**config.mk**
```make
export PLATFORM = ihp-sg13g2
export DESIGN_NAME = muldiv_iter
export DESIGN_NICKNAME = d
export VERILOG_FILES = /design/src/rtl/muldiv_iter_pkg.sv /design/src/rtl/muldiv_iter_div_step.sv /design/src/rtl/muldiv_iter.sv
export SDC_FILE = /design/constraint.sdc
export NUM_CORES = 1
export LEC_CHECK = 0
export ABC_AREA = 1
export BUFFER_PORTS_ARGS = -buffer_cell sg13g2_buf_2
export CELL_PAD_IN_SITES_DETAIL_PLACEMENT = 0
export CELL_PAD_IN_SITES_GLOBAL_PLACEMENT = 1
export CORE_MARGIN = 20
export CORE_UTILIZATION = 52
export DETAILED_ROUTE_END_ITERATION = 16
export GPL_ROUTABILITY_DRIVEN = 0
export PLACE_DENSITY_LB_ADDON = 0.1
export SLEW_MARGIN = 20
export SYNTH_ARGS = -nofsm -noshare
export SYNTH_HDL_FRONTEND = slang
export SYNTH_SLANG_ARGS = --single-unit
export TNS_END_PERCENT = 100
```
**constraint.sdc**
```tcl
create_clock -name clk -period 9 [get_ports clk]
set_clock_uncertainty 0.05 [all_clocks]
set_input_delay 1.8 -clock clk [delete_from_list [all_inputs] [get_ports clk]]
set_output_delay 1.8 -clock clk [all_outputs]
set_load 0.05 [all_outputs]
```
**src/rtl/muldiv_iter_pkg.sv**
```systemverilog
// Shared types for the execute-stage multiply/divide unit: ALU op encoding,
// the iterative unit's state enum and op-classification helpers.
package common;

  localparam int XLEN_WIDTH = 32;

  typedef enum logic [3:0] {
    ALU_ADD    = 4'd0,
    ALU_SUB    = 4'd1,
    ALU_AND    = 4'd2,
    ALU_OR     = 4'd3,
    ALU_XOR    = 4'd4,
    ALU_SLL    = 4'd5,
    ALU_SRL    = 4'd6,
    ALU_SRA    = 4'd7,
    ALU_MUL    = 4'd8,
    ALU_MULH   = 4'd9,
    ALU_MULHSU = 4'd10,
    ALU_MULHU  = 4'd11,
    ALU_DIV    = 4'd12,
    ALU_DIVU   = 4'd13,
    ALU_REM    = 4'd14,
    ALU_REMU   = 4'd15
  } alu_op_type;

  typedef enum logic [1:0] {
    IDLE = 2'd0,
    MUL  = 2'd1,
    DIV  = 2'd2,
    DONE = 2'd3
  } muldiv_state_t;

  function automatic logic is_mul_op(alu_op_type op);
    return op inside {ALU_MUL, ALU_MULH, ALU_MULHSU, ALU_MULHU};
  endfunction

  function automatic logic is_div_op(alu_op_type op);
    return op inside {ALU_DIV, ALU_DIVU, ALU_REM, ALU_REMU};
  endfunction

  function automatic logic is_rem_op(alu_op_type op);
    return op inside {ALU_REM, ALU_REMU};
  endfunction

  // Operand a is interpreted as two's complement for these ops.
  function automatic logic a_is_signed(alu_op_type op);
    return op inside {ALU_MUL, ALU_MULH, ALU_MULHSU, ALU_DIV, ALU_REM};
  endfunction

  // Operand b is interpreted as two's complement for these ops.
  function automatic logic b_is_signed(alu_op_type op);
    return op inside {ALU_MUL, ALU_MULH, ALU_DIV, ALU_REM};
  endfunction

endpackage

```
**src/rtl/muldiv_iter_div_step.sv**
```systemverilog
// Combinational restoring-division slice: shifts DIV_BITS_PER_CYCLE dividend
// bits (MSB first) into the partial remainder, producing one quotient bit each.
module div_step #(
  parameter int XLEN_WIDTH         = 32,
  parameter int DIV_BITS_PER_CYCLE = 1
) (
  input  logic [XLEN_WIDTH-1:0]         rem_i,
  input  logic [DIV_BITS_PER_CYCLE-1:0] bits_i,
  input  logic [XLEN_WIDTH-1:0]         divisor_i,
  output logic [XLEN_WIDTH-1:0]         rem_o,
  output logic [DIV_BITS_PER_CYCLE-1:0] quo_o
);

  // One extra bit: the shifted remainder can reach 2*divisor-1.
  logic [XLEN_WIDTH:0] r;

  // Unrolled shift / trial-subtract / restore chain.
  always_comb begin
    r     = {1'b0, rem_i};
    quo_o = '0;
    for (int i = DIV_BITS_PER_CYCLE - 1; i >= 0; i--) begin
      r = {r[XLEN_WIDTH-1:0], bits_i[i]};
      if (r >= {1'b0, divisor_i}) begin
        r        = r - {1'b0, divisor_i};
        quo_o[i] = 1'b1;
      end
    end
    rem_o = r[XLEN_WIDTH-1:0];
  end

endmodule

```
**src/rtl/muldiv_iter.sv**
```systemverilog
// Iterative RV32M/RV64M multiply/divide unit with valid/ready handshake,
// result tag and flush.
//
// Handshake: a request transfers on a rising edge where in_valid && in_ready;
// a result transfers on a rising edge where out_valid && out_ready. out_valid,
// out_result and out_tag hold stable until that transfer. flush outranks both.
module muldiv_iter #(
  parameter int XLEN_WIDTH         = common::XLEN_WIDTH,
  parameter int MUL_BITS_PER_CYCLE = 8,
  parameter int DIV_BITS_PER_CYCLE = 1,
  parameter int TAG_WIDTH          = 5
) (
  input  logic                  clk,
  input  logic                  reset,
  input  logic                  in_valid,
  output logic                  in_ready,
  input  common::alu_op_type    in_op,
  input  logic [XLEN_WIDTH-1:0] in_a,
  input  logic [XLEN_WIDTH-1:0] in_b,
  input  logic [TAG_WIDTH-1:0]  in_tag,
  input  logic                  flush,
  output logic                  out_valid,
  input  logic                  out_ready,
  output logic [XLEN_WIDTH-1:0] out_result,
  output logic [TAG_WIDTH-1:0]  out_tag,
  output logic                  busy,
  output common::muldiv_state_t dbg_state
);
  import common::*;

  localparam int X         = XLEN_WIDTH;
  localparam int M         = MUL_BITS_PER_CYCLE;
  localparam int K         = DIV_BITS_PER_CYCLE;
  localparam int MW        = X + M;
  localparam int MUL_STEPS = X / M;
  localparam int DIV_STEPS = X / K;
  localparam int MIN_BPC   = (M < K) ? M : K;
  localparam int CNT_W     = $clog2(X / MIN_BPC) + 1;

  muldiv_state_t    state_q, state_d;
  alu_op_type       op_q, op_d;
  logic [TAG_WIDTH-1:0] tag_q, tag_d;
  // Multiplicand for MUL, divisor for DIV.
  logic [X-1:0]     opnd_q, opnd_d;
  // MUL: {accumulator, remaining multiplier}; DIV: {remainder, dividend/quotient}.
  logic [2*X-1:0]   acc_q, acc_d;
  logic             neg_q, neg_d;
  logic             neg_rem_q, neg_rem_d;
  logic [CNT_W-1:0] cnt_q, cnt_d;
  logic [X-1:0]     result_q, result_d;

  // Operand decode at accept.
  logic         a_neg, b_neg, div_by_zero, div_ovf;
  logic [X-1:0] a_mag, b_mag, most_neg;

  assign most_neg    = {1'b1, {(X-1){1'b0}}};
  assign a_neg       = a_is_signed(in_op) && in_a[X-1];
  assign b_neg       = b_is_signed(in_op) && in_b[X-1];
  assign a_mag       = a_neg ? -in_a : in_a;
  assign b_mag       = b_neg ? -in_b : in_b;
  assign div_by_zero = (in_b == '0);
  assign div_ovf     = (in_op inside {ALU_DIV, ALU_REM}) && (in_a == most_neg) && (in_b == '1);

  // Multiply step: add multiplicand * low multiplier chunk to the upper half,
  // then shift the whole product register right by one chunk.
  logic [MW-1:0]  partial, hi_sum;
  logic [2*X-1:0] mul_next, mul_signed;
  logic [X-1:0]   mul_res;

  assign partial    = MW'(opnd_q) * MW'(acc_q[M-1:0]);
  assign hi_sum     = MW'(acc_q[2*X-1:X]) + partial;
  assign mul_next   = {hi_sum, acc_q[X-1:M]};
  // Fix-up is fed straight from the final step so the result register loads
  // on the last iteration edge.
  assign mul_signed = neg_q ? -mul_next : mul_next;
  assign mul_res    = (op_q == ALU_MUL) ? mul_signed[X-1:0] : mul_signed[2*X-1:X];

  // Divide step.
  logic [X-1:0]   div_rem, quo_fix, rem_fix, div_res;
  logic [K-1:0]   div_q;
  logic [2*X-1:0] div_next;

  div_step #(
    .XLEN_WIDTH        (X),
    .DIV_BITS_PER_CYCLE(K)
  ) u_div_step (
    .rem_i    (acc_q[2*X-1:X]),
    .bits_i   (acc_q[X-1 -: K]),
    .divisor_i(opnd_q),
    .rem_o    (div_rem),
    .quo_o    (div_q)
  );

  assign div_next = {div_rem, acc_q[X-K-1:0], div_q};
  assign quo_fix  = neg_q     ? -div_next[X-1:0]   : div_next[X-1:0];
  assign rem_fix  = neg_rem_q ? -div_next[2*X-1:X] : div_next[2*X-1:X];
  assign div_res  = is_rem_op(op_q) ? rem_fix : quo_fix;

  // Next-state and datapath-load logic; flush overrides everything.
  always_comb begin
    state_d   = state_q;
    op_d      = op_q;
    tag_d     = tag_q;
    opnd_d    = opnd_q;
    acc_d     = acc_q;
    neg_d     = neg_q;
    neg_rem_d = neg_rem_q;
    cnt_d     = cnt_q;
    result_d  = result_q;
    unique case (state_q)
      IDLE: begin
        if (in_valid && !flush) begin
          op_d      = in_op;
          tag_d     = in_tag;
          neg_d     = a_neg ^ b_neg;
          neg_rem_d = a_neg;
          if (is_mul_op(in_op)) begin
            state_d = MUL;
            opnd_d  = a_mag;
            acc_d   = {{X{1'b0}}, b_mag};
            cnt_d   = CNT_W'(MUL_STEPS);
          end else if (is_div_op(in_op)) begin
            if (div_by_zero) begin
              state_d  = DONE;
              result_d = is_rem_op(in_op) ? in_a : '1;
            end else if (div_ovf) begin
              state_d  = DONE;
              result_d = is_rem_op(in_op) ? '0 : in_a;
            end else begin
              state_d = DIV;
              opnd_d  = b_mag;
              acc_d   = {{X{1'b0}}, a_mag};
              cnt_d   = CNT_W'(DIV_STEPS);
            end
          end else begin
            state_d  = DONE;
            result_d = '0;
          end
        end
      end
      MUL: begin
        acc_d = mul_next;
        cnt_d = cnt_q - CNT_W'(1);
        if (cnt_q == CNT_W'(1)) begin
          result_d = mul_res;
          state_d  = DONE;
        end
      end
      DIV: begin
        acc_d = div_next;
        cnt_d = cnt_q - CNT_W'(1);
        if (cnt_q == CNT_W'(1)) begin
          result_d = div_res;
          state_d  = DONE;
        end
      end
      DONE: begin
        if (out_ready) state_d = IDLE;
      end
      default: state_d = IDLE;
    endcase
    if (flush) state_d = IDLE;
  end

  // State and datapath registers.
  always_ff @(posedge clk or posedge reset) begin
    if (reset) begin
      state_q   <= IDLE;
      op_q      <= ALU_ADD;
      tag_q     <= '0;
      opnd_q    <= '0;
      acc_q     <= '0;
      neg_q     <= 1'b0;
      neg_rem_q <= 1'b0;
      cnt_q     <= '0;
      result_q  <= '0;
    end else begin
      state_q   <= state_d;
      op_q      <= op_d;
      tag_q     <= tag_d;
      opnd_q    <= opnd_d;
      acc_q     <= acc_d;
      neg_q     <= neg_d;
      neg_rem_q <= neg_rem_d;
      cnt_q     <= cnt_d;
      result_q  <= result_d;
    end
  end

  assign in_ready   = (state_q == IDLE) && !flush && !reset;
  assign busy       = (state_q != IDLE);
  assign out_valid  = (state_q == DONE);
  assign out_result = result_q;
  assign out_tag    = tag_q;
  assign dbg_state  = state_q;

endmodule

```
==> impl_metrics.yaml <==
sta:
  tns_ns: 0
  drv_slew: 0
  fmax_mhz: 156
  hold_viol: 0
  rsz0062_at_grt: "no"
  fin_crit_ns: 6.40
  setup_viol: 0
  worstMarginPinSlew_ns: 1.06
  max_slew_margin_pct: 57.6
  drv_fanout: 1
  period_share_pct: 71.1
cts:
  clk_pin_slew_ns: 0.02
  cts-root-buf: "buf_16"
  clock_latency_ns: 0.30
  cts_resized: 0
  numCtsBuffers: 49
  cts_setup_buffers: 0
  cts_tree: "built"
  cts_hold_buf: 0
  cts.sink_count: 147
  clk_path_buf_depth: 3
  htree_levels: 5
worst_setup_path:
  cpMostUsedCell: "nor2_1"
  r2r_slack_ns: 2.78
  critPathKind: "primary input to flop"
  cp-end-kind: "flop"
  r2r_cells: 50
  crit_arrival_ns: 6.52
  r2r-start: "acc_q[31]$_DFFE_PP0P_"
  crit_path_start_kind: "primary input"
  cp_slowest_stage_delay_ns: 0.33
  critPathSlowestCell: "nand2_1"
  crit_start: "in_b[2]"
  crit_required_ns: 9.12
  regToRegEndpoint: "out_result[30]$_DFFE_PP0P_"
  crit_fanout: 8
global_route:
  antenna_found_initial: 0
  grt_start_max_net_pins: 17
  grt_pass1_wl_um: 172000
  track_usage_pct: 13.5
  grt_overflow: 0
  grt_pass1_vias: 25846
yosys:
  syn_area_mm2: 0.0434
  synth-seq-cells: 147
  avgSynthCellArea_um2: 10.5
  synthFlopType: "dfrbpq_1"
  synth.distinct_cells: 36
  synth.area.top_cells: "dfrbpq_1 (17%), nand2_1 (14%), xnor2_1 (11%)"
  yosysTopAreaCellShare_pct: 16.6
  syn-instance-count: 4119
  yosys_warnings: 1
  ys_seq_area_share_pct: 16.6
  yosysTopAreaCell: "dfrbpq_1"
  syn-num-nets: 4197
drt:
  vias_per_cell: 6.09
  wirelength_um: 113000
  vias: 26135
  first_pass_iters: 7
  postRouteAntennaNets: 0
  routedWlPerCell_um: 26.4
  drc: 0
  drt-initial-drc-count: 1437
floorplan:
  die_y_um: 329
  nWellTaps: 0
  die_x_um: 329
  initial_core_util_pct: 53.0
  placementRows: 75
  core_region_area_mm2: 0.0818
  io-pin-count: 120
  dieArea_mm2: 0.108
placed_design:
  dp_hpwl_um: 97100
  portBuffers: 119
status:
  violations: "max-fanout violations"
  status: "complete, but fails checks"
final_layout:
  areaGrowthSynthToFinish_pct: 5.93
  drive_gt1_share_pct: 6.45
  diodes: 0
  nets: 4360
hold_path:
  hold_path_class: "flop to flop"
  min_delay_worst_endpoint: "out_result[8]$_DFFE_PP0P_"
  holdPathStages: 2
  hp-start: "out_result[8]$_DFFE_PP0P_"
run:
  max_cap_violations: 0
[worst max-delay path, delay by kind of cell]
| kind | cells | cell delay [ns] |
|---|---|---|
| AO/OA/AOI/OAI | 1 | 0.07 |
| buffers and inverters | 22 | 1.59 |
| AND/OR/NAND/NOR | 31 | 3.04 |
[cell usage after synthesis, types with 36 or more instances]
library cell,count
a21o_1,80
a21oi_1,360
a221oi_1,36
a22oi_1,85
buf_1,192
dfrbpq_1,147
inv_1,483
nand2_1,837
nand2_2,53
nand2b_1,60
nand3_1,164
nor2_1,407
nor2b_1,81
nor3_1,39
o21ai_1,350
xnor2_1,315
xor2_1,195
[per-layer routing]
metal	part of all wire [%]	wire, µm	global-route usage [%]
Metal5	0.13	151	0
Metal4	4.4	4930	0.253
Metal3	50	56800	24.9
Metal2	45	51500	29.3
[worst max path at each step]
stage                           endpoint  cells after the start
2_1_floorplan       acc_q[6]$_DFFE_PP0P_                     55
4_1_cts            acc_q[20]$_DFFE_PP0P_                     54
3_5_place_dp   out_result[6]$_DFFE_PP0P_                     54
5_1_grt        out_result[6]$_DFFE_PP0P_                     54
3_3_place_gp   out_result[6]$_DFFE_PP0P_                     54
6_report       out_result[6]$_DFFE_PP0P_                     54
[stage by stage]
stage	worst slack [ns]	hold slack, ns	area, µm²	instances	utilization (%)
final	2.60	0.236	45900	4293	56.2
after global routing	1.92	0.252	45900	4293	56.2
after CTS	2.73	0.241	45900	4293	56.2
after detailed placement	2.39	0.234	43600	4231	53.4
after global placement	2.48	0.231	43600	4231	53.4
after floorplan	3.56	0.232	43400	4119	-
[cells in the final DEF, fill, tap and decap left out, types with 39 or more instances in the layout]
| cell | count |
|---|---|
| xor2_1 | 195 |
| xnor2_1 | 315 |
| a22oi_1 | 85 |
| dfrbpq_1 | 147 |
| nand2_1 | 837 |
| nand2b_1 | 60 |
| o21ai_1 | 350 |
| buf_16 | 49 |
| nor2b_1 | 81 |
| buf_2 | 119 |
| buf_1 | 265 |
| a21o_1 | 80 |
| nand2_2 | 53 |
| inv_1 | 496 |
| nor3_1 | 39 |
| a21oi_1 | 360 |
| nand3_1 | 164 |
| nor2_1 | 407 |
[sequential cells by signal, indices dropped and copies added (netlist names)]
| name | count |
|---|---|
| out_result | 32 |
| neg_q | 1 |
| dbg_state | 2 |
| op_q | 4 |
| out_tag | 5 |
| opnd_q | 32 |
| acc_q | 64 |
| cnt_q | 6 |
| neg_rem_q | 1 |
[cell families after synthesis]
kind of cell | after synthesis | share of synthesized area (%)
AO/OA/AOI/OAI | 914 | 20.6
XOR/XNOR | 510 | 17.1
AND/OR/NAND/NOR | 1775 | 32.9
buffers and inverters | 767 | 12.6
flip-flops | 147 | 16.6
multiplexers | 6 | 0.251
[final cells by class]
class | instances | area, µm²
sequential | 147 | 7200
clock buffer | 49 | 2220
multi-input combinational | 3205 | 30700
clock inverter | 13 | 70.8
fill | 5063 | 35900
timing repair buffer | 384 | 3000
inverter | 495 | 2720
Power is not shown: default switching activity piles up to over one toggle a cycle in this logic, so the estimate is an artifact.
